$ cat config.mk
export PLATFORM = ihp-sg13g2
export DESIGN_NAME = instr_sequencer_flat
export DESIGN_NICKNAME = d
export VERILOG_FILES = /design/src/rtl/instr_sequencer_pkg.sv /design/src/rtl/instr_sequencer_if.sv /design/src/rtl/seq_decode.sv /design/src/rtl/instr_sequencer.sv /design/src/flat_wrapper.sv
export SDC_FILE = /design/constraint.sdc
export NUM_CORES = 1
export LEC_CHECK = 0
export ABC_AREA = 0
export BUFFER_PORTS_ARGS = -buffer_cell sg13g2_buf_4
export CORE_ASPECT_RATIO = 1.5
export CORE_MARGIN = 17
export CORE_UTILIZATION = 30
export CTS_CLUSTER_DIAMETER = 120
export CTS_CLUSTER_SIZE = 8
export DETAILED_ROUTE_END_ITERATION = 16
export GPL_ROUTABILITY_DRIVEN = 0
export SLEW_MARGIN = 20
export SYNTH_ARGS = -nofsm -noshare
export SYNTH_HDL_FRONTEND = slang
export SYNTH_HIERARCHICAL = 1
export SYNTH_SLANG_ARGS = --single-unit
$ cat constraint.sdc
create_clock -name clk -period 1.94 [get_ports clk]
set_input_delay 0.097 -clock clk [delete_from_list [all_inputs] [get_ports clk]]
set_output_delay 0.097 -clock clk [all_outputs]
set_load 0.05 [all_outputs]
$ cat src/rtl/instr_sequencer_pkg.sv
// Shared definitions for the instruction sequencer: opcodes, ALU selects,
// FSM states and flag bit positions.
package instr_sequencer_pkg;

  // Opcodes live in ir[7:4]
  localparam logic [3:0] OP_NOP   = 4'h0;
  localparam logic [3:0] OP_LIT   = 4'h1;
  localparam logic [3:0] OP_ADDI  = 4'h2;
  localparam logic [3:0] OP_CMPI  = 4'h3;
  localparam logic [3:0] OP_NANDI = 4'h4;
  localparam logic [3:0] OP_OUT   = 4'h5;
  localparam logic [3:0] OP_JMP   = 4'h6;
  localparam logic [3:0] OP_JC    = 4'h7;
  localparam logic [3:0] OP_JNC   = 4'h8;
  localparam logic [3:0] OP_JZ    = 4'h9;
  localparam logic [3:0] OP_JNZ   = 4'hA;
  localparam logic [3:0] OP_HALT  = 4'hF;

  // ALU select codes understood by the datapath
  localparam logic [2:0] ALU_ST    = 3'd0;
  localparam logic [2:0] ALU_COMPI = 3'd1;
  localparam logic [2:0] ALU_LIT   = 3'd2;
  localparam logic [2:0] ALU_ADDI  = 3'd3;
  localparam logic [2:0] ALU_NANDI = 3'd4;

  // Flag bit positions, shared by c_z and the latched flags
  localparam int unsigned FLAG_C = 0;
  localparam int unsigned FLAG_Z = 1;

  typedef enum logic [1:0] {
    StFetch = 2'd0,
    StExec  = 2'd1,
    StHalt  = 2'd2
  } state_e;

endpackage

$ cat src/rtl/instr_sequencer_if.sv
// Sequencer <-> ROM/datapath signal bundle. master = sequencer side.
interface instr_sequencer_if #(
  parameter int unsigned PC_W = 8
);
  logic            run;
  logic [PC_W-1:0] prog_addr;
  logic [7:0]      prog_data;
  logic [1:0]      c_z;
  logic            en_accu;
  logic            en_bus_in;
  logic            en_bus_out;
  logic [2:0]      alu_sel;
  logic [3:0]      operand;
  logic [1:0]      flags;
  logic            halted;

  modport master (
    input  run, prog_data, c_z,
    output prog_addr, en_accu, en_bus_in, en_bus_out, alu_sel, operand, flags, halted
  );

  modport slave (
    output run, prog_data, c_z,
    input  prog_addr, en_accu, en_bus_in, en_bus_out, alu_sel, operand, flags, halted
  );
endinterface

$ cat src/rtl/seq_decode.sv
// Combinational instruction decoder: opcode + state + latched flags ->
// datapath controls and sequencing hints. All controls are 0 outside EXEC.
module seq_decode
  import instr_sequencer_pkg::*;
(
  input  state_e     state,
  input  logic [3:0] opcode,
  input  logic [1:0] flags,
  output logic       en_accu,
  output logic       en_bus_in,
  output logic       en_bus_out,
  output logic [2:0] alu_sel,
  output logic       upd_flags,
  output logic       is_jump,
  output logic       jump_taken,
  output logic       is_halt
);

  // Decode controls from the held opcode; only EXEC produces non-zero outputs
  always_comb begin
    en_accu    = 1'b0;
    en_bus_in  = 1'b0;
    en_bus_out = 1'b0;
    alu_sel    = ALU_ST;
    upd_flags  = 1'b0;
    is_jump    = 1'b0;
    jump_taken = 1'b0;
    is_halt    = 1'b0;
    if (state == StExec) begin
      case (opcode)
        OP_LIT: begin
          alu_sel = ALU_LIT; en_bus_in = 1'b1; en_accu = 1'b1; upd_flags = 1'b1;
        end
        OP_ADDI: begin
          alu_sel = ALU_ADDI; en_bus_in = 1'b1; en_accu = 1'b1; upd_flags = 1'b1;
        end
        OP_CMPI: begin
          alu_sel = ALU_COMPI; en_bus_in = 1'b1; upd_flags = 1'b1;
        end
        OP_NANDI: begin
          alu_sel = ALU_NANDI; en_bus_in = 1'b1; en_accu = 1'b1; upd_flags = 1'b1;
        end
        OP_OUT: begin
          alu_sel = ALU_ST; en_bus_out = 1'b1;
        end
        OP_JMP: begin
          is_jump = 1'b1; jump_taken = 1'b1;
        end
        OP_JC: begin
          is_jump = 1'b1; jump_taken = flags[FLAG_C];
        end
        OP_JNC: begin
          is_jump = 1'b1; jump_taken = ~flags[FLAG_C];
        end
        OP_JZ: begin
          is_jump = 1'b1; jump_taken = flags[FLAG_Z];
        end
        OP_JNZ: begin
          is_jump = 1'b1; jump_taken = ~flags[FLAG_Z];
        end
        OP_HALT: is_halt = 1'b1;
        default: ;
      endcase
    end
  end

endmodule

$ cat src/rtl/instr_sequencer.sv
// Two-phase (FETCH/EXEC) instruction sequencer driving a 4-bit accumulator
// datapath. Holds pc, ir, flags and state; controls come from seq_decode.
module instr_sequencer
  import instr_sequencer_pkg::*;
#(
  parameter int unsigned PC_W     = 8,
  parameter int unsigned RESET_PC = 0
) (
  input logic                clk,
  input logic                reset,
  instr_sequencer_if.master  bus
);

  localparam logic [PC_W-1:0] ResetPc = PC_W'(RESET_PC);

  logic [PC_W-1:0] pc_q;
  logic [7:0]      ir_q;
  logic [1:0]      flags_q;
  state_e          state_q;

  logic upd_flags, is_jump, jump_taken, is_halt;

  seq_decode u_decode (
    .state      (state_q),
    .opcode     (ir_q[7:4]),
    .flags      (flags_q),
    .en_accu    (bus.en_accu),
    .en_bus_in  (bus.en_bus_in),
    .en_bus_out (bus.en_bus_out),
    .alu_sel    (bus.alu_sel),
    .upd_flags  (upd_flags),
    .is_jump    (is_jump),
    .jump_taken (jump_taken),
    .is_halt    (is_halt)
  );

  // Output wiring; operand is only presented while executing
  always_comb begin
    bus.prog_addr = pc_q;
    bus.operand   = (state_q == StExec) ? ir_q[3:0] : 4'h0;
    bus.flags     = flags_q;
    bus.halted    = (state_q == StHalt);
  end

  // Sequencer FSM; in EXEC of a jump, pc already addresses the target byte
  always_ff @(posedge clk or posedge reset) begin
    if (reset) begin
      pc_q    <= ResetPc;
      ir_q    <= 8'h00;
      flags_q <= 2'b00;
      state_q <= StFetch;
    end else begin
      unique case (state_q)
        StFetch: begin
          if (bus.run) begin
            ir_q    <= bus.prog_data;
            pc_q    <= pc_q + PC_W'(1);
            state_q <= StExec;
          end
        end
        StExec: begin
          if (upd_flags) flags_q <= bus.c_z;
          if (is_halt) begin
            state_q <= StHalt;
          end else begin
            state_q <= StFetch;
            if (is_jump) begin
              pc_q <= jump_taken ? bus.prog_data[PC_W-1:0] : pc_q + PC_W'(1);
            end
          end
        end
        StHalt: ;
        default: state_q <= StFetch;
      endcase
    end
  end

endmodule

$ cat src/flat_wrapper.sv
// flat-port wrapper written by rule: the top's interface ports become plain ports
module instr_sequencer_flat import instr_sequencer_pkg::*;
#(
  parameter int unsigned PC_W     = 8,
  parameter int unsigned RESET_PC = 0
)
  (clk, reset, bus_run, bus_prog_data, bus_c_z, bus_prog_addr, bus_en_accu, bus_en_bus_in, bus_en_bus_out, bus_alu_sel, bus_operand, bus_flags, bus_halted);
  instr_sequencer_if #(.PC_W(PC_W)) bus_i ();
  input logic clk;
  input logic reset;
  input wire logic [$bits(bus_i.run)-1:0] bus_run;
  input wire logic [$bits(bus_i.prog_data)-1:0] bus_prog_data;
  input wire logic [$bits(bus_i.c_z)-1:0] bus_c_z;
  output wire logic [$bits(bus_i.prog_addr)-1:0] bus_prog_addr;
  output wire logic [$bits(bus_i.en_accu)-1:0] bus_en_accu;
  output wire logic [$bits(bus_i.en_bus_in)-1:0] bus_en_bus_in;
  output wire logic [$bits(bus_i.en_bus_out)-1:0] bus_en_bus_out;
  output wire logic [$bits(bus_i.alu_sel)-1:0] bus_alu_sel;
  output wire logic [$bits(bus_i.operand)-1:0] bus_operand;
  output wire logic [$bits(bus_i.flags)-1:0] bus_flags;
  output wire logic [$bits(bus_i.halted)-1:0] bus_halted;
  assign bus_i.run = bus_run;
  assign bus_i.prog_data = bus_prog_data;
  assign bus_i.c_z = bus_c_z;
  assign bus_prog_addr = bus_i.prog_addr;
  assign bus_en_accu = bus_i.en_accu;
  assign bus_en_bus_in = bus_i.en_bus_in;
  assign bus_en_bus_out = bus_i.en_bus_out;
  assign bus_alu_sel = bus_i.alu_sel;
  assign bus_operand = bus_i.operand;
  assign bus_flags = bus_i.flags;
  assign bus_halted = bus_i.halted;
  instr_sequencer #(.PC_W(PC_W), .RESET_PC(RESET_PC)) u_core (.clk(clk), .reset(reset), .bus(bus_i));
endmodule
$ cat ihp-sg13g2_excerpts/config.mk
# Excerpt of ihp-sg13g2/config.mk
# The design's config.mk overrides what is set with ?=.
export DONT_USE_CELLS += \
sg13g2_lgcp_1 \
sg13g2_sighold \
sg13g2_slgcp_1 \
sg13g2_dfrbp_2
export MIN_ROUTING_LAYER    ?= Metal2
export MAX_ROUTING_LAYER    ?= Metal5
$ cat ihp-sg13g2_excerpts/tech.lef
# Excerpt of ihp-sg13g2/lef/sg13g2_tech.lef
LAYER Metal1
  TYPE ROUTING ;
  DIRECTION HORIZONTAL ;
  PITCH 0.42 ;
  WIDTH 0.16 ;
END Metal1
LAYER Metal2
  TYPE ROUTING ;
  DIRECTION VERTICAL ;
  PITCH 0.48 ;
  WIDTH 0.20 ;
END Metal2
LAYER Metal3
  TYPE ROUTING ;
  DIRECTION HORIZONTAL ;
  PITCH 0.42 ;
  WIDTH 0.20 ;
END Metal3
LAYER Metal4
  TYPE ROUTING ;
  DIRECTION VERTICAL ;
  PITCH 0.48 ;
  WIDTH 0.20 ;
END Metal4
LAYER Metal5
  TYPE ROUTING ;
  DIRECTION HORIZONTAL ;
  PITCH 0.42 ;
  WIDTH 0.20 ;
END Metal5
# Excerpt of ihp-sg13g2/lef/sg13g2_stdcell.lef
SITE CoreSite
  CLASS CORE ;
  SIZE 0.48 BY 3.78 ;
END CoreSite
$ cat ihp-sg13g2_excerpts/setRC.tcl
# Excerpt of ihp-sg13g2/setRC.tcl
# kohm/um and pF/um, for estimates until the routed wires are extracted.
set_layer_rc -layer Metal2 -resistance 2.53519E-03 -capacitance 1.69121E-04
set_layer_rc -layer Metal3 -resistance 1.54329E-03 -capacitance 1.82832E-04
set_layer_rc -layer Metal4 -resistance 6.31424E-04 -capacitance 1.66454E-04
set_layer_rc -layer Metal5 -resistance 6.84051E-04 -capacitance 8.57431E-05
set_wire_rc -signal -resistance 2.07259E-03 -capacitance 1.73072E-04
set_wire_rc -clock -resistance 2.48603E-03 -capacitance 1.44812E-04
$ cat ihp-sg13g2_excerpts/cells.lib
/* Parts of the Liberty data used for synthesis and timing (excerpt, values as in the source).
   Cells: for some kinds of gate, the type with the most total area after synthesis of run 1. Some
   cells of the worst setup path after layout of run 1 are included. Some of that path's arcs have
   their delay table, with only the index points near the path's slews and loads. Where several
   tables fit an arc's edges, the slowest sets its delay; tables that set no delay on this path are
   left out. The other tables are samples, cut to their first index points. Other cells, attributes
   and tables are omitted. */
/* ihp-sg13g2/lib/sg13g2_stdcell_typ_1p20V_25C.lib */
library (sg13g2_stdcell_typ_1p20V_25C) {
  delay_model : table_lookup;
  capacitive_load_unit (1,pf);
  leakage_power_unit : "1pW";
  time_unit : "1ns";
  voltage_unit : "1V";
  nom_temperature : 25;
  nom_voltage : 1.2;
  operating_conditions (sg13g2_stdcell_typ_1p20V_25C) {
    process : 1;
    temperature : 25;
    voltage : 1.2;
  }
  lu_table_template (TIMING_DELAY_7x7ds1) {
    variable_1 : input_net_transition;
    variable_2 : total_output_net_capacitance;
  }
  power_lut_template (passive_POWER_7x1ds1) {
    variable_1 : input_transition_time;
  }
  cell (sg13g2_a21oi_1) {
    area : 9.072;
    cell_leakage_power : 114.477;
    pin (Y) {
      direction : "output";
      function : "!((A1*A2)+B1)";
      timing () {
        related_pin : "B1";
        timing_sense : negative_unate;
        timing_type : combinational;
        when : "(A1 * !A2)";
        cell_rise (TIMING_DELAY_7x7ds1) {
          index_1 ("0.0186, 0.0966");
          index_2 ("0.001, 0.0234");
          values ( \
            "0.0442518, 0.177882", \
            "0.0714742, 0.213119" \
          );
        }
      }
    }
    pin (A1) {
      direction : "input";
      capacitance : 0.00301392;
      rise_capacitance : 0.00298592;
      fall_capacitance : 0.00304192;
    }
    pin (A2) {
      direction : "input";
      capacitance : 0.00304949;
      rise_capacitance : 0.00309582;
      fall_capacitance : 0.00300316;
    }
    pin (B1) {
      direction : "input";
      capacitance : 0.00287829;
      rise_capacitance : 0.0029488;
      fall_capacitance : 0.00280779;
    }
  }
  cell (sg13g2_buf_8) {
    area : 23.5872;
    cell_leakage_power : 692.69;
    pin (X) {
      direction : "output";
      function : "A";
    }
    pin (A) {
      direction : "input";
      capacitance : 0.00856578;
      rise_capacitance : 0.00870885;
      fall_capacitance : 0.00842272;
    }
  }
  cell (sg13g2_dfrbpq_1) {
    area : 48.9888;
    cell_leakage_power : 510.516;
    pin (Q) {
      direction : "output";
      function : "IQ";
      timing () {
        related_pin : "CLK";
        timing_sense : non_unate;
        timing_type : rising_edge;
        cell_rise (TIMING_DELAY_7x7ds1) {
          index_1 ("0.0186, 0.0966");
          index_2 ("0.0234, 0.039");
          values ( \
            "0.221556, 0.264872", \
            "0.259702, 0.303134" \
          );
        }
      }
    }
    pin (CLK) {
      direction : "input";
      capacitance : 0.00276968;
      rise_capacitance : 0.00296935;
      fall_capacitance : 0.00253673;
      internal_power () {
        rise_power (passive_POWER_7x1ds1) {
          index_1 ("0.0186, 0.0966, 0.174");
          values ( \
            "0.0110468, 0.0106605, 0.0106869" \
          );
        }
      }
    }
    pin (D) {
      direction : "input";
      capacitance : 0.00141962;
      rise_capacitance : 0.00140953;
      fall_capacitance : 0.00142972;
    }
    pin (RESET_B) {
      direction : "input";
      capacitance : 0.00508666;
      rise_capacitance : 0.00509659;
      fall_capacitance : 0.00507838;
    }
    ff (IQ,IQN) {
      clear : "RESET_B'";
      clocked_on : "CLK";
      next_state : "D";
    }
  }
  cell (sg13g2_mux2_1) {
    area : 18.144;
    cell_leakage_power : 246.339;
    pin (X) {
      direction : "output";
      function : "(!S*A0)+(S*A1)";
    }
    pin (A0) {
      direction : "input";
      capacitance : 0.00278055;
      rise_capacitance : 0.00282301;
      fall_capacitance : 0.00273808;
    }
    pin (A1) {
      direction : "input";
      capacitance : 0.00288461;
      rise_capacitance : 0.0029269;
      fall_capacitance : 0.00284232;
    }
    pin (S) {
      direction : "input";
      capacitance : 0.00505031;
      rise_capacitance : 0.00509659;
      fall_capacitance : 0.00500403;
    }
  }
  cell (sg13g2_nand3b_1) {
    area : 12.7008;
    pin (Y) {
      direction : "output";
      function : "!(!A_N*B*C)";
      timing () {
        related_pin : "A_N";
        timing_sense : positive_unate;
        timing_type : combinational;
        cell_fall (TIMING_DELAY_7x7ds1) {
          index_1 ("0.0186, 0.0966, 0.174");
          index_2 ("0.001, 0.0234, 0.039");
          values ( \
            "0.0761481, 0.214057, 0.307378", \
            "0.107709, 0.245637, 0.339225", \
            "0.127132, 0.265134, 0.35891" \
          );
        }
      }
    }
    pin (A_N) {
      direction : "input";
      capacitance : 0.00222256;
      rise_capacitance : 0.00225252;
      fall_capacitance : 0.00219259;
    }
    pin (B) {
      direction : "input";
      capacitance : 0.00297309;
      rise_capacitance : 0.00307879;
      fall_capacitance : 0.00286738;
    }
    pin (C) {
      direction : "input";
      capacitance : 0.00298984;
      rise_capacitance : 0.00311115;
      fall_capacitance : 0.00286853;
    }
  }
  cell (sg13g2_nor2_1) {
    area : 7.2576;
    pin (Y) {
      direction : "output";
      function : "!(A+B)";
      timing () {
        related_pin : "A";
        timing_sense : negative_unate;
        timing_type : combinational;
        cell_fall (TIMING_DELAY_7x7ds1) {
          index_1 ("0.0966, 0.174, 0.3294");
          index_2 ("0.001, 0.0234");
          values ( \
            "0.0514367, 0.123247", \
            "0.0665129, 0.158645", \
            "0.0866908, 0.21205" \
          );
        }
      }
    }
    pin (A) {
      direction : "input";
      capacitance : 0.00304068;
      rise_capacitance : 0.00301218;
      fall_capacitance : 0.00306918;
    }
    pin (B) {
      direction : "input";
      capacitance : 0.00291906;
      rise_capacitance : 0.00299277;
      fall_capacitance : 0.00284534;
    }
  }
  cell (sg13g2_o21ai_1) {
    area : 9.072;
    cell_leakage_power : 126.64;
    pin (Y) {
      direction : "output";
      function : "!((A1+A2)*B1)";
    }
    pin (A1) {
      direction : "input";
      capacitance : 0.00337155;
      rise_capacitance : 0.00346418;
      fall_capacitance : 0.00327892;
    }
    pin (A2) {
      direction : "input";
      capacitance : 0.0033406;
      rise_capacitance : 0.00352754;
      fall_capacitance : 0.00315366;
    }
    pin (B1) {
      direction : "input";
      capacitance : 0.00320963;
      rise_capacitance : 0.00329962;
      fall_capacitance : 0.00311964;
    }
  }
}
---- Word level (Yosys, flattened, before mapping) ----
Index checks and enable logic that the tools add are counted.
storage, ports and cells
  register bits ........................... 20
  input port bits ......................... 13
  output and inout port bits .............. 21
  word-level logic and storage cells ...... 56
operators by class
  add/subtract/negate cells ............... 1
  equality and inequality tests ........... 16
  muxes and demuxes ....................... 23
  bitwise operators ....................... 3
  reductions and logical operators ........ 9
operator list
  cell                 number
  $mux 8               4
  $eq 4x3->1 const B   4
  $eq 4x4->1 const B   4
  $pmux 8 s2           1
  $pmux 3 s4           1
  $mux 1               11
  $add 8x1->8 const B  1
  $eq 4x2->1 const B   2
  $pmux 2 s3           1
  $reduce_and 2->1     3
  $pmux 1 s5           1
  $reduce_or 5->1      1
  $eq 4x1->1 const B   1
  $mux 2               2
  $mux 4               1
  $ne 2x2->1 const B   2
  $reduce_and 4->1     1
  $reduce_or 4->1      1
  $mux 3               1
  $not 1->1            3
  $reduce_or 3->1      1
  $eq 2x1->1 const B   1
  $eq 2x2->1 const B   1
  $logic_not 2->1      1
  other kinds (2)      2

---- Depth between registers and ports, before layout ----
Gate-level depths: netlist of run 1.
  depth after elaboration ................. 7
  depth in mapped cells ................... 10
  mapped depth without buffers ............ 7

---- Modules after synthesis ----
The synthesis of run 1 kept the hierarchy.
by module, submodules not included
  module           times used  cells each  area each (um^2)  sequential area each (um^2)
  instr_sequencer  1           98          1821.5            979.8
  seq_decode       1           32          362.9             0.0

---- Worst setup path before layout of run 1 ----
Ideal clock, no wire load.
  path type ............................... reg-to-reg
  start point ............................. register u_core.ir_q[5]
  end point ............................... register u_core.flags_q[0] (netlist: u_core/bus.flags[0])
  arrival time ............................ 1328 ps
  path slack .............................. 490 ps
  cell stages (with the launch flop) ...... 7
  buffers on the path ..................... 1
  period minus slack after synthesis ...... 1450 ps
  cell sequence ........................... dfrbpq_1 > nor2_2 > xor2_1 > nor3_1 > buf_1 > nand2_1 > mux2_1
between the ends
  cells in the longest elaborated chain, start to end .. 5
ends and longest elaborated chain
  item                                      line                   RTL
  start: declaration                        instr_sequencer.sv:17  logic [7:0] ir_q;
  start signal: assignment                  instr_sequencer.sv:56  ir_q <= bus.prog_data;
  $eq 4x3->1, or another cell as far along  n/a
  $reduce_or 4->1 (no source line) *        n/a
  $mux 1 * (2 in a row)                     n/a
  named net bus_en_bus_in                   flat_wrapper.sv:16     output wire logic [$bits(bus_i.en_bus_in)-1:0] bus_en_bus_in;
  $reduce_and 2->1 (no source line) *       n/a
  end signal: assignment                    instr_sequencer.sv:62  if (upd_flags) flags_q <= bus.c_z;
  end: declaration                          instr_sequencer.sv:18  logic [1:0] flags_q;
Mark *: on every way through the listed nets, which the timed path passes. The rest lies on a longest branch.
A chain may end at the register's enable or synchronous reset.

---- Final worst setup path of run 1 ----
  start point ............................. register u_core.state_q[1]
  end point ............................... register u_core.pc_q[7] (netlist: u_core/bus.prog_addr[7])
RTL lines
  item                               line                   RTL
  start: declaration                 instr_sequencer.sv:19  state_e state_q;
  start signal: assignment           instr_sequencer.sv:51  state_q <= StFetch;
  start signal: assignment           instr_sequencer.sv:58  state_q <= StExec;
  start signal: assignment           instr_sequencer.sv:64  state_q <= StHalt;
  $eq 2x1->1                         seq_decode.sv:29       if (state == StExec) begin
  $mux 1                             seq_decode.sv:29
  named net u_core.is_halt           instr_sequencer.sv:21  logic upd_flags, is_jump, jump_taken, is_halt;
  $ne 2x2->1 (no source line)        n/a
  $reduce_and 4->1 (no source line)  n/a
  end signal: assignment             instr_sequencer.sv:48  pc_q <= ResetPc;
  end signal: assignment             instr_sequencer.sv:57  pc_q <= pc_q + PC_W'(1);
  end signal: assignment             instr_sequencer.sv:68  pc_q <= jump_taken ? bus.prog_data[PC_W-1:0] : pc_q + PC_W'(1);
  end: declaration                   instr_sequencer.sv:16  logic [PC_W-1:0] pc_q;
The timed path passes the listed nets, and every way through them passes these cells. The select of a mux whose other input is x is not followed.

---- The excerpt's cells in the synthesized netlist of run 1 ----
cells by type
  cell              number  area (um^2)
  dfrbpq_1          20      979.8
  mux2_1            10      181.4
  o21ai_1           15      136.1
  a21oi_1           8       72.6
  buf_8             3       70.8
  nand3b_1          4       50.8
  nor2_1            4       29.0
  other types (24)  66      664.0
  total             130     2184.4

---- Slew, load and delay along the final worst setup path of run 1 ----
With extracted wires. A load is pins plus wire; the timer also models wire resistance, so a delay can differ from the table's value at that load.
launch
  path type ............................... reg-to-reg
  launch clock arrival .................... 0.1898 ns
arc by arc
  cell      timing arc  edges       wire delay to the input (ns)  input slew (ns)  fanout  output load (pF)  arc delay (ns)  arrival at the output (ns)
  dfrbpq_1  CLK->Q      rise->rise  0.0000                        0.0401           6       0.0295            0.2488          0.4385
  nand2b_1  A_N->Y      rise->rise  0.0004                        0.1253           3       0.0152            0.1352          0.5741
  buf_1     A->X        rise->rise  0.0002                        0.0846           8       0.0346            0.1751          0.7493
  nor2_1    A->Y        rise->fall  0.0000                        0.1464           2       0.0125            0.1047          0.8540
  nand3b_1  A_N->Y      fall->fall  0.0002                        0.0718           1       0.0072            0.1356          0.9898
  a21oi_2   A2->Y       fall->rise  0.0001                        0.0887           8       0.0325            0.1715          1.1614
  buf_1     A->X        rise->rise  0.0003                        0.1606           8       0.0346            0.1979          1.3596
  a21oi_1   A1->Y       rise->fall  0.0008                        0.1470           1       0.0033            0.0927          1.4531
  a21oi_1   B1->Y       fall->rise  0.0000                        0.0612           1       0.0035            0.0745          1.5276
at the end point
  arrival time ............................ 1.5277 ns
  required time ........................... 2.0051 ns
  path slack .............................. 0.4774 ns

==> qor.csv, run 1 <==
stage,metric,value,unit
power_and_ir_drop,leakage power total,286,nW
setup_path,required time worst endpoint,2.01,ns
clock_tree,maximum level of the CTS H-tree,2,
route,Routed Metal3 length,1680,um
grt,pin count of the biggest net entering global routing,9,
placed_design,post-place setup slack,0.519,ns
synthesis,combined area of all synthesized cells,2180,um^2
route,Metal2 layer wirelength in the final routing,2850,um
hold_path,Min-Delay Path Depth,2,
synthesis,register area share after synthesis,44.9,%
route,Metal4 wire length,125,um
placed_design,number of buffer cells added on primary ports,33,
route,total via count in the routed design,1114,
synthesis,number of storage elements in the synthesis netlist,20,
timing,"Worst Setup Slack, final",0.477,ns
run_status,status,completed,
clock_tree,clock tree from TritonCTS,done,
grt,via count of the first global-routing pass,1081,
hold_path,critical hold path startpoint,bus_prog_data[6],
setup_path,Crit Path Category,reg2reg,
timing,RSZ-0062 raised after global routing,false,
synthesis,synth warn,5,
grt,global router's overall resource usage,4.86,%
finish,Post-layout nets,188,
clock_tree,Clock Root Buffer,buf_4,
route,DRT Pass-1 Iters,4,
route,count of nets left with antenna violations after detail routing,0,
synthesis,largest cells by area after synthesis,"dfrbpq_1 (45%), mux2_1 (8.3%), o21ai_1 (6.2%)",
power_and_ir_drop,power density relative to cell area,593,nW/um^2
clock_tree,number of buffers added by the clock tree synthesis step,5,
clock_tree,clock edge transition at the registers on the reported setup and hold paths,0.04,ns
synthesis,number of different library cells in the post-synthesis netlist,31,
timing,setup skew after layout,0.00237,ns
timing,setup TNS,0,ns
finish,filler cell count in the final layout,462,
route,detailed-route vias per instance,6.44,
clock_tree,Max Root-Sink Buffers,2,
setup_path,worst reg2reg startpoint,u_core/state_q[1]$_DFFE_PP0P_,
clock_tree,number of clock sinks seen by CTS,20,
timing,tightest slew margin relative to the limit,81.9,%
timing,Worst Tran Pin Value,0.454,ns
route,total wire length after detailed routing,4650,um
grt,global-route wire length before repair,7420,um
timing,maximum clock frequency,0.684,GHz
setup_path,register-to-register setup slack,0.48,ns
route,number of DRC markers in iteration 0,103,
grt,global route overflow,0,
synthesis,Cells after Synth,130,
setup_path,kind of start point of the critical path,flip-flop,
finish,register area,980,um^2
timing,hold slack final,0.0986,ns
clock_tree,cts hold-fix bufs,0,
timing,final hold violation count,0,
hold_path,Worst Hold Path EP,u_core/ir_q[6]$_DFFE_PP0P_,
timing,max-fanout violation count,0,
clock_tree,"Gates resized, CTS repair",0,
finish,highest-count cells in the layout ignoring fill and taps,"buf_4 (38), dfrbpq_1 (20), o21ai_1 (15)",
timing,Max Slew Vio Count,0,
hold_path,worst min path class,in2reg,
route,routed length per placed instance,26.9,um
finish,antenna diode instance count,0,
setup_path,FF-to-FF path depth,8,
synthesis,syn_area_per_cell,16.8,um^2
setup_path,Worst Path Max Fanout,8,
finish,fraction of final layout cells sized beyond drive strength 1,24.9,%
placed_design,Detailed Place HPWL,3830,um
synthesis,net count of the mapped netlist,143,
synthesis,post-synth top area cell,dfrbpq_1,
power_and_ir_drop,maximum vdd ir drop,2.19,mV
setup_path,worst setup path start,u_core/state_q[1]$_DFFE_PP0P_,
clock_tree,number of post-CTS setup repair buffers,0,
timing,Period minus WS final,1.46,ns
route,residual DRC count,0,
synthesis,share of the synthesized area in the top cell type,44.9,%
setup_path,reg-to-reg endpoint,u_core/bus.prog_addr[7]$_DFFE_PP0P_,
grt,antenna violations before repair,0,
clock_tree,clock insertion delay at the later pin of the skew report,0.19,ns
power_and_ir_drop,total power draw,1.60,mW
floorplanning,Chip Width,104,um
finish,"leading cell type in the layout, fill and taps excluded",buf_4,
finish,relative area change from synthesis to final layout,23.8,%
floorplanning,Top-Level Pins,34,
floorplanning,die height,139,um
floorplanning,tap cells,0,
finish,multi-input combinational cell area,1040,um^2
floorplanning,core outline area,7050,um^2
flow_run,count of max-cap constraint violations,0,
floorplanning,Std-Cell Rows,27,
timing,final critical-path share of the clock period,75.4,%
timing,number of setup violations in the final report,0,
floorplanning,initial core utilization,31.0,%
setup_path,Worst setup EP type,flip-flop,
floorplanning,area of the die,14400,um^2
setup_path,arrival time reported for the critical path endpoint,1.53,ns
==> sequential cells by signal (all words and copies together), names as in the netlist <==
name and flops:
u_core/bus.prog_addr 8, u_core/ir_q 8, u_core/bus.flags 2, u_core/state_q 2
==> critical path: stages (launching register included) <==
cell,delay [ns]
dfrbpq_1,0.25
nand2b_1,0.14
buf_1,0.18
nor2_1,0.10
nand3b_1,0.14
a21oi_2,0.17
buf_1,0.20
a21oi_1,0.09
a21oi_1,0.07
==> layout make-up <==
| type | count | share of cell area [%] |
|---|---|---|
| Clock buffer | 5 | 2.68 |
| Inverter | 7 | 1.41 |
| Multi-Input combinational cell | 95 | 38.5 |
| Sequential cell | 20 | 36.2 |
| Timing Repair Buffer | 46 | 21.2 |
==> logic make-up after synthesis <==
logic type / after synthesis / synth area share [%]
simple gates: 50 / 22.6
flops: 20 / 44.9
xor+xnor: 3 / 1.99
compound gates: 32 / 14.8
buf+inv: 15 / 7.48
mux: 10 / 8.31
==> layer usage <==
layer | share of wire, % | track usage (%)
Metal2 | 61 | 14.9
Metal3 | 36 | 5.73
Metal5 | 0 | 0
Metal4 | 2.7 | 0
==> worst max-delay path by stage <==
stage	end	slack (ns)	cells after the start
floorplan	u_core/bus.flags[0]$_DFFE_PP0P_	0.49	6
global placement	u_core/bus.prog_addr[5]$_DFFE_PP0P_	0.54	8
detailed placement	u_core/bus.prog_addr[7]$_DFFE_PP0P_	0.52	8
CTS	u_core/bus.prog_addr[7]$_DFFE_PP0P_	0.49	8
global route	u_core/bus.prog_addr[4]$_DFFE_PP0P_	0.32	8
finish	u_core/bus.prog_addr[7]$_DFFE_PP0P_	0.48	8
==> through the flow <==
step	utilization, %	area [um^2]	instances
after floorplan	-	2180	130
after global placement	37.3	2630	168
after detailed placement	37.3	2630	168
after CTS	38.3	2710	173
after global routing	38.3	2710	173
final	38.3	2710	173
==> power by group <==
part           internal (mW)  total, mW  switching [mW]
clock network         0.0946      0.183          0.0882
logic                  0.235      0.581           0.346
registers              0.729      0.840           0.111
total                   1.06       1.60           0.545
==> Yosys cell counts, drive strengths merged <==
cell	count
xnor2	1
nor4	4
nor2b	6
a21o	3
and2	5
and4	1
mux2	10
nor3	4
nand3	6
o21ai	15
nand2	4
a21oi	9
nand2b	3
xor2	2
nand3b	4
a22oi	3
nand4	4
dfrbpq	20
and3	1
a221oi	2
buf	8
nor2	5
or2	3
inv	7
Power figures use the tool's default switching activity.
==> inputs of run 2 (changes only) <==
Clock period 1.94 ns to 1.23 ns, I/O delays scaled along.
==> run 2 against run 1 <==
  * Final cell count rose by 4.6%
  * Clock skew is essentially flat
  * Maximum frequency rose by 21%
  * Die area unchanged
  * Final area is 5.3% higher
  * Utilization is 2.0 points higher
  * Routed wire length is 3.4% higher
  * Critical path type unchanged
==> qor.csv, run 2 (synthesized netlist as in run 1, its figures left out) <==
stage,metric,value,unit,change
run_status,status,completed,,unchanged
route,DRT Pass-1 Iters,4,,unchanged
route,detailed-route vias per instance,6.10,,was 6.44
finish,filler cell count in the final layout,453,,was 462
timing,tightest slew margin relative to the limit,90.2,%,was 81.9%
setup_path,arrival time reported for the critical path endpoint,1.28,ns,was 1.53 ns
route,total wire length after detailed routing,4810,um,was 4650 um
route,total via count in the routed design,1104,,was 1114
timing,max-fanout violation count,0,,unchanged
grt,Metal2 Use GR,14.7,%,was 14.9%
clock_tree,maximum level of the CTS H-tree,2,,unchanged
timing,final hold violation count,0,,unchanged
finish,Post-layout nets,196,,was 188
hold_path,worst min path class,in2reg,,unchanged
clock_tree,number of buffers added by the clock tree synthesis step,5,,unchanged
finish,highest-count cells in the layout ignoring fill and taps,"buf_4 (40), dfrbpq_1 (16), o21ai_1 (15), buf_1 (15), mux2_1 (10)",,"was buf_4 (38), dfrbpq_1 (20), o21ai_1 (15)"
power_and_ir_drop,proportion of power drawn by flip-flops and latches,51.4,%,was 52.4%
clock_tree,clock edge transition at the registers on the reported setup and hold paths,0.04,ns,about the same
floorplanning,die height,139,um,unchanged
setup_path,Crit Path Category,reg2reg,,unchanged
floorplanning,tap cells,0,,unchanged
grt,pin count of the biggest net entering global routing,9,,unchanged
clock_tree,Max Root-Sink Buffers,2,,unchanged
timing,Period minus WS final,1.21,ns,was 1.46 ns
route,count of nets left with antenna violations after detail routing,0,,unchanged
power_and_ir_drop,maximum vdd ir drop,4.64,mV,was 2.19 mV
timing,Max Slew Vio Count,0,,unchanged
grt,global routing Metal3 resource utilization,6.06,%,was 5.73%
placed_design,post-place setup slack,-0.0377,ns,was 0.519 ns
floorplanning,Std-Cell Rows,27,,unchanged
clock_tree,clock tree from TritonCTS,done,,unchanged
grt,global-route wire length before repair,7600,um,was 7420 um
placed_design,number of buffer cells added on primary ports,33,,unchanged
floorplanning,Chip Width,104,um,unchanged
finish,Layout Cell Area excl Fill,2850,um^2,was 2710 um^2
grt,most utilized layer in the global route result,Metal2,,unchanged
grt,global router's overall resource usage,4.91,%,was 4.86%
placed_design,cell area after placement,2680,um^2,was 2630 um^2
finish,register area,987,um^2,was 980 um^2
placed_design,DP Cell Count,173,,was 168
timing,Worst Tran Pin Value,0.245,ns,was 0.454 ns
setup_path,Worst Path Max Fanout,7,,was 8
finish,"leading cell type in the layout, fill and taps excluded",buf_4,,unchanged
timing,maximum clock frequency,0.829,GHz,was 0.684 GHz
grt,Metal4 usage,0,%,unchanged
timing,setup TNS,0,ns,unchanged
setup_path,maximum single-stage delay on the critical path,0.19,ns,was 0.25 ns
power_and_ir_drop,clock network fraction of design power,11.5,%,was 11.4%
route,residual DRC count,0,,unchanged
finish,Final Core Density,40.4,%,was 38.3%
route,routed length per placed instance,26.6,um,was 26.9 um
setup_path,kind of start point of the critical path,flip-flop,,unchanged
floorplanning,Top-Level Pins,34,,unchanged
finish,antenna diode instance count,0,,unchanged
floorplanning,area of the die,14400,um^2,unchanged
timing,"Worst Setup Slack, final",0.0243,ns,was 0.477 ns
grt,global route overflow,0,,unchanged
finish,fraction of final layout cells sized beyond drive strength 1,32.0,%,was 24.9%
floorplanning,core outline area,7050,um^2,unchanged
grt,antenna violations before repair,0,,unchanged
timing,RSZ-0062 raised after global routing,true,,was false
power_and_ir_drop,combinational group share of total power,37.2,%,was 36.2%
floorplanning,initial core utilization,31.0,%,unchanged
setup_path,required time worst endpoint,1.30,ns,was 2.01 ns
power_and_ir_drop,leakage power total,280,nW,was 286 nW
timing,number of setup violations in the final report,0,,unchanged
finish,final std cells w/o fill,181,,was 173
power_and_ir_drop,power spent charging and discharging nets,876,uW,was 545 uW
clock_tree,clock insertion delay at the later pin of the skew report,0.19,ns,about the same
clock_tree,Clock Root Buffer,buf_4,,unchanged
clock_tree,cts hold-fix bufs,0,,unchanged
power_and_ir_drop,Switching Fraction,33.9,%,was 34.0%
placed_design,Detailed Place HPWL,3980,um,was 3830 um
grt,via count of the first global-routing pass,1121,,was 1081
route,number of DRC markers in iteration 0,141,,was 103
timing,final critical-path share of the clock period,98.0,%,was 75.4%
setup_path,Worst setup EP type,flip-flop,,unchanged
setup_path,list of cells traversed by the critical path,nand2b_1 -> nor3_2 -> a21o_1 -> nand3b_1 -> buf_2 -> or2_1 -> o21ai_1 -> a21oi_1,,was nand2b_1 -> buf_1 -> nor2_1 -> nand3b_1 -> a21oi_2 -> buf_1 -> a21oi_1 -> a21oi_1
timing,setup skew after layout,0.00258,ns,was 0.00237 ns
power_and_ir_drop,power density relative to cell area,906,nW/um^2,was 593 nW/um^2
setup_path,Critical Path Slowest Stage Cell,nand2b_1,,was dfrbpq_1
finish,multi-input combinational cell area,1070,um^2,was 1040 um^2
power_and_ir_drop,Internal Pwr Total,1.71,mW,was 1.06 mW
flow_run,count of max-cap constraint violations,0,,unchanged
finish,relative area change from synthesis to final layout,30.4,%,was 23.8%
clock_tree,number of clock sinks seen by CTS,20,,unchanged
-- run 2: through the flow --
stage | power (mW) | hold WS [ns]
4_1_cts | 2.57 | 0.0598
3_5_place_dp | 2.27 | 0.262
5_1_grt | 2.71 | 0.0488
3_3_place_gp | 2.23 | 0.260
2_1_floorplan | 1.92 | 0.191
6_report | 2.58 | 0.0656
-- run 2: what timing repair did --
| action | 4_1_cts | 5_1_grt |
|---|---|---|
| hold endpoints to repair | 0 | 0 |
| setup endpoints to repair | 8 | 10 |
| setup buffers | 1 | 2 |
| gates resized for setup | 5 | 13 |
| pin swaps | 1 | 8 |
-- run 2: metal layers --
| layer | vias up | part of all wire [%] | wire length (um) |
|---|---|---|---|
| Metal1 | 587 | - | - |
| Metal2 | 509 | 63 | 3030 |
| Metal3 | 8 | 36 | 1750 |
| Metal4 | 0 | 0.64 | 31 |
| Metal5 | - | 0 | 0 |
-- run 2: power by group through the flow --
stage                     clock [mW]  combinational, mW  sequential (mW)
final                          0.297              0.959             1.33
after global routing           0.333               1.03             1.35
after CTS                      0.304              0.944             1.32
after detailed placement           0              0.937             1.33
after global placement             0              0.915             1.31
after floorplan                    0              0.389             1.53
-- run 2: final timing paths --
kind                                                     start  depth (start not counted)  slack [ns]                                   to
setup reg to reg                 u_core/state_q[1]$_DFFE_PP0P_                          8        0.02  u_core/bus.prog_addr[6]$_DFFE_PP0P_
setup / recovery                 u_core/state_q[1]$_DFFE_PP0P_                          8        0.02  u_core/bus.prog_addr[6]$_DFFE_PP0P_
max in group asynchronous                                reset                          3        0.75  u_core/bus.prog_addr[7]$_DFFE_PP0P_
min in group asynchronous                                reset                          2        0.17           u_core/ir_q[2]$_DFFE_PP0P_
hold reg to reg            u_core/bus.prog_addr[7]$_DFFE_PP0P_                          2        0.31  u_core/bus.prog_addr[7]$_DFFE_PP0P_
hold / removal                                bus_prog_data[2]                          2        0.07           u_core/ir_q[2]$_DFFE_PP0P_
-- run 2: area by class of cell --
cell class              instances  area share, %
clock buffers                   5           2.55
inverters                       7           1.34
multi-input cells              95           37.5
flip-flops and latches         20           34.6
repair buffers                 54           23.9
-- run 2: critical path, delay by kind of cell, from the launching register on --
| family | cells | cell delay, ns |
|---|---|---|
| buffers and inverters | 1 | 0.14 |
| and+or+nand+nor | 4 | 0.55 |
| AOI/OAI and AO/OA | 3 | 0.22 |
| DFF | 1 | 0.18 |
==> inputs of run 3 (changes only) <==
Settings changed: CORE_ASPECT_RATIO 1.5 to unset, CORE_MARGIN 17 to 20.
==> run 3 against run 2 <==
  * Final cell count increased by 3.3%
  * Combinational power decreased by 0.8%
  * First-iteration DRC count decreased by 50%
  * Final area decreased by 0.25%
  * Flip-flop and latch count unchanged
  * Highest routed layer unchanged
  * Utilization increased by 1.8 points
  * Maximum frequency increased by 2.8%
  * Via count increased by 1.2%
  * Non-clock buffer count increased by 6
==> qor.csv, run 3 (synthesized netlist as in run 1, its figures left out) <==
stage,metric,value,unit,change
run_status,status,completed,,unchanged
route,total wire length after detailed routing,4610,um,was 4810 um
hold_path,Worst Hold Path EP,u_core/bus.flags[0]$_DFFE_PP0P_,,was u_core/ir_q[2]$_DFFE_PP0P_
grt,pin count of the biggest net entering global routing,9,,unchanged
route,detailed-route vias per instance,5.97,,was 6.10
route,Metal2 layer wirelength in the final routing,2450,um,was 3030 um
setup_path,Worst Path Max Fanout,7,,unchanged
setup_path,required time worst endpoint,1.29,ns,was 1.30 ns
setup_path,Crit Path Category,reg2reg,,unchanged
setup_path,reg-to-reg endpoint,u_core/bus.prog_addr[6]$_DFFE_PP0P_,,unchanged
clock_tree,cts hold-fix bufs,0,,unchanged
setup_path,arrival time reported for the critical path endpoint,1.24,ns,was 1.28 ns
route,DRT Pass-1 Iters,4,,unchanged
clock_tree,Max Root-Sink Buffers,2,,unchanged
floorplanning,core outline area,6740,um^2,was 7050 um^2
route,Routed Metal3 length,2120,um,was 1750 um
floorplanning,Chip Width,125,um,was 104 um
hold_path,critical hold path startpoint,bus_c_z[0],,was bus_prog_data[2]
finish,fraction of final layout cells sized beyond drive strength 1,28.9,%,was 32.0%
timing,Period minus WS final,1.17,ns,was 1.21 ns
clock_tree,maximum level of the CTS H-tree,2,,unchanged
setup_path,worst reg2reg startpoint,u_core/ir_q[4]$_DFFE_PP0P_,,was u_core/state_q[1]$_DFFE_PP0P_
finish,Final Core Density,42.1,%,was 40.4%
floorplanning,Std-Cell Rows,21,,was 27
setup_path,Worst setup EP type,flip-flop,,unchanged
timing,final hold violation count,0,,unchanged
timing,number of setup violations in the final report,0,,unchanged
finish,highest-count cells in the layout ignoring fill and taps,"buf_4 (39), buf_1 (22), dfrbpq_1 (16)",,"was buf_4 (40), dfrbpq_1 (16), o21ai_1 (15), buf_1 (15), mux2_1 (10)"
hold_path,Min-Delay Path Depth,2,,unchanged
setup_path,Critical Path Slowest Stage Cell,dfrbpq_2,,was nand2b_1
clock_tree,clock tree from TritonCTS,done,,unchanged
floorplanning,Top-Level Pins,34,,unchanged
setup_path,kind of start point of the critical path,flip-flop,,unchanged
grt,global router's overall resource usage,4.06,%,was 4.91%
grt,via count of the first global-routing pass,1110,,was 1121
setup_path,cell with the most instances on the worst path,a21oi_1,,
placed_design,Detailed Place HPWL,3720,um,was 3980 um
route,number of DRC markers in iteration 0,70,,was 141
floorplanning,tap cells,0,,unchanged
route,routed length per placed instance,24.7,um,was 26.6 um
power_and_ir_drop,leakage power total,260,nW,was 280 nW
timing,max-fanout violation count,0,,unchanged
route,count of nets left with antenna violations after detail routing,0,,unchanged
finish,"leading cell type in the layout, fill and taps excluded",buf_4,,unchanged
timing,setup skew after layout,0.00699,ns,was 0.00258 ns
route,residual DRC count,0,,unchanged
power_and_ir_drop,maximum vdd ir drop,10.3,mV,was 4.64 mV
grt,antenna violations before repair,0,,unchanged
floorplanning,die height,125,um,was 139 um
clock_tree,number of buffers added by the clock tree synthesis step,5,,unchanged
hold_path,worst min path class,in2reg,,unchanged
grt,global route overflow,0,,unchanged
timing,tightest slew margin relative to the limit,90.2,%,about the same
setup_path,largest delay contributor family on the critical path,compound AO/OA/AOI/OAI gates,,was simple AND/OR/NAND/NOR gates
clock_tree,clock edge transition at the registers on the reported setup and hold paths,0.04,ns,about the same
grt,global-route wire length before repair,7140,um,was 7600 um
timing,maximum clock frequency,0.852,GHz,was 0.829 GHz
finish,multi-input combinational cell area,1050,um^2,was 1070 um^2
setup_path,maximum single-stage delay on the critical path,0.22,ns,was 0.19 ns
timing,Max Slew Vio Count,0,,unchanged
route,total via count in the routed design,1117,,was 1104
power_and_ir_drop,power density relative to cell area,902,nW/um^2,was 906 nW/um^2
flow_run,count of max-cap constraint violations,0,,unchanged
route,Metal4 wire length,44,um,was 31 um
power_and_ir_drop,total power draw,2.56,mW,was 2.58 mW
timing,final critical-path share of the clock period,95.4,%,was 98.0%
setup_path,FF-to-FF path depth,8,,unchanged
finish,antenna diode instance count,0,,unchanged
clock_tree,clock insertion delay at the later pin of the skew report,0.19,ns,about the same
timing,Worst Tran Pin Value,0.245,ns,about the same
setup_path,register-to-register setup slack,0.06,ns,was 0.02 ns
finish,register area,987,um^2,unchanged
timing,hold slack final,0.0611,ns,was 0.0656 ns
placed_design,number of buffer cells added on primary ports,33,,unchanged
clock_tree,number of clock sinks seen by CTS,20,,unchanged
floorplanning,area of the die,15700,um^2,was 14400 um^2
finish,Post-layout nets,202,,was 196
clock_tree,Clock Root Buffer,buf_4,,unchanged
floorplanning,initial core utilization,32.4,%,was 31.0%
setup_path,number of buffer and inverter instances along the worst setup path,1,,unchanged
finish,filler cell count in the final layout,427,,was 453
timing,RSZ-0062 raised after global routing,true,,unchanged
setup_path,list of cells traversed by the critical path,nor2_2 -> a221oi_1 -> a21o_1 -> nand3b_1 -> buf_2 -> o21ai_1 -> a21oi_1 -> a21oi_1,,was nand2b_1 -> nor3_2 -> a21o_1 -> nand3b_1 -> buf_2 -> or2_1 -> o21ai_1 -> a21oi_1
finish,relative area change from synthesis to final layout,30.1,%,was 30.4%
==> run 3: how the worst max path moves through the flow <==
stage	startpoint	end	slack [ns]	cells past startpoint
finish	u_core/ir_q[4]$_DFFE_PP0P_	u_core/bus.prog_addr[6]$_DFFE_PP0P_	0.06	8
global route	u_core/ir_q[4]$_DFFE_PP0P_	u_core/bus.prog_addr[6]$_DFFE_PP0P_	-0.05	8
CTS	u_core/ir_q[5]$_DFFE_PP0P_	u_core/bus.prog_addr[3]$_DFFE_PP0P_	0.008	8
detailed placement	u_core/ir_q[5]$_DFFE_PP0P_	u_core/bus.prog_addr[5]$_DFFE_PP0P_	0.002	8
global placement	u_core/ir_q[6]$_DFFE_PP0P_	u_core/bus.prog_addr[2]$_DFFE_PP0P_	0.03	7
floorplan	u_core/bus.flags[1]$_DFFE_PP0P_	u_core/bus.prog_addr[5]$_DFFE_PP0P_	0.04	9
==> run 3: per-stage QoR <==
| stage | TNS [ns] | cells | cell area, um^2 | setup slack (ns) |
|---|---|---|---|---|
| global placement | 0 | 173 | 2680 | 0.0275 |
| detailed placement | 0 | 173 | 2680 | 0.00207 |
| CTS | 0 | 178 | 2760 | 0.00799 |
| global route | -0.183 | 187 | 2840 | -0.0521 |
| floorplan | 0 | 130 | 2190 | 0.0420 |
| finish | 0 | 187 | 2840 | 0.0568 |
==> run 3: repair_timing <==
| item | 4_1_cts | 5_1_grt |
|---|---|---|
| setup buffers | 0 | 9 |
| endpoints found under the setup margin | 3 | 8 |
| resized for setup | 1 | 7 |
| pin swaps | 0 | 8 |
==> run 3: routing by layer <==
metal	vias up	part of all wire, %	global-route usage (%)
Metal1	595	-	-
Metal2	508	53	9.66
Metal3	14	46	6.92
Metal4	0	0.95	0
Metal5	-	0	0
==> run 3: cell type report <==
type | instances | share of cell area, %
Sequential cell | 20 | 34.7
Clock buffer | 5 | 2.55
Timing Repair Buffer | 60 | 24.3
Multi-Input combinational cell | 95 | 37.1
Inverter | 7 | 1.34
==> run 3: power breakdown <==
group          switching [mW]  total [mW]  internal [mW]
Sequential              0.163        1.32           1.16
Combinational           0.558       0.951          0.393
Clock                   0.144       0.294          0.149
Total                   0.864        2.56           1.70
==> run 3: worst reg2reg max path: stages, from the launching register on <==
cell and delay, ns:
dfrbpq_2 0.22, nor2_2 0.05, a221oi_1 0.15, a21o_1 0.15, nand3b_1 0.13, buf_2 0.14, o21ai_1 0.05, a21oi_1 0.09
a21oi_1 0.07
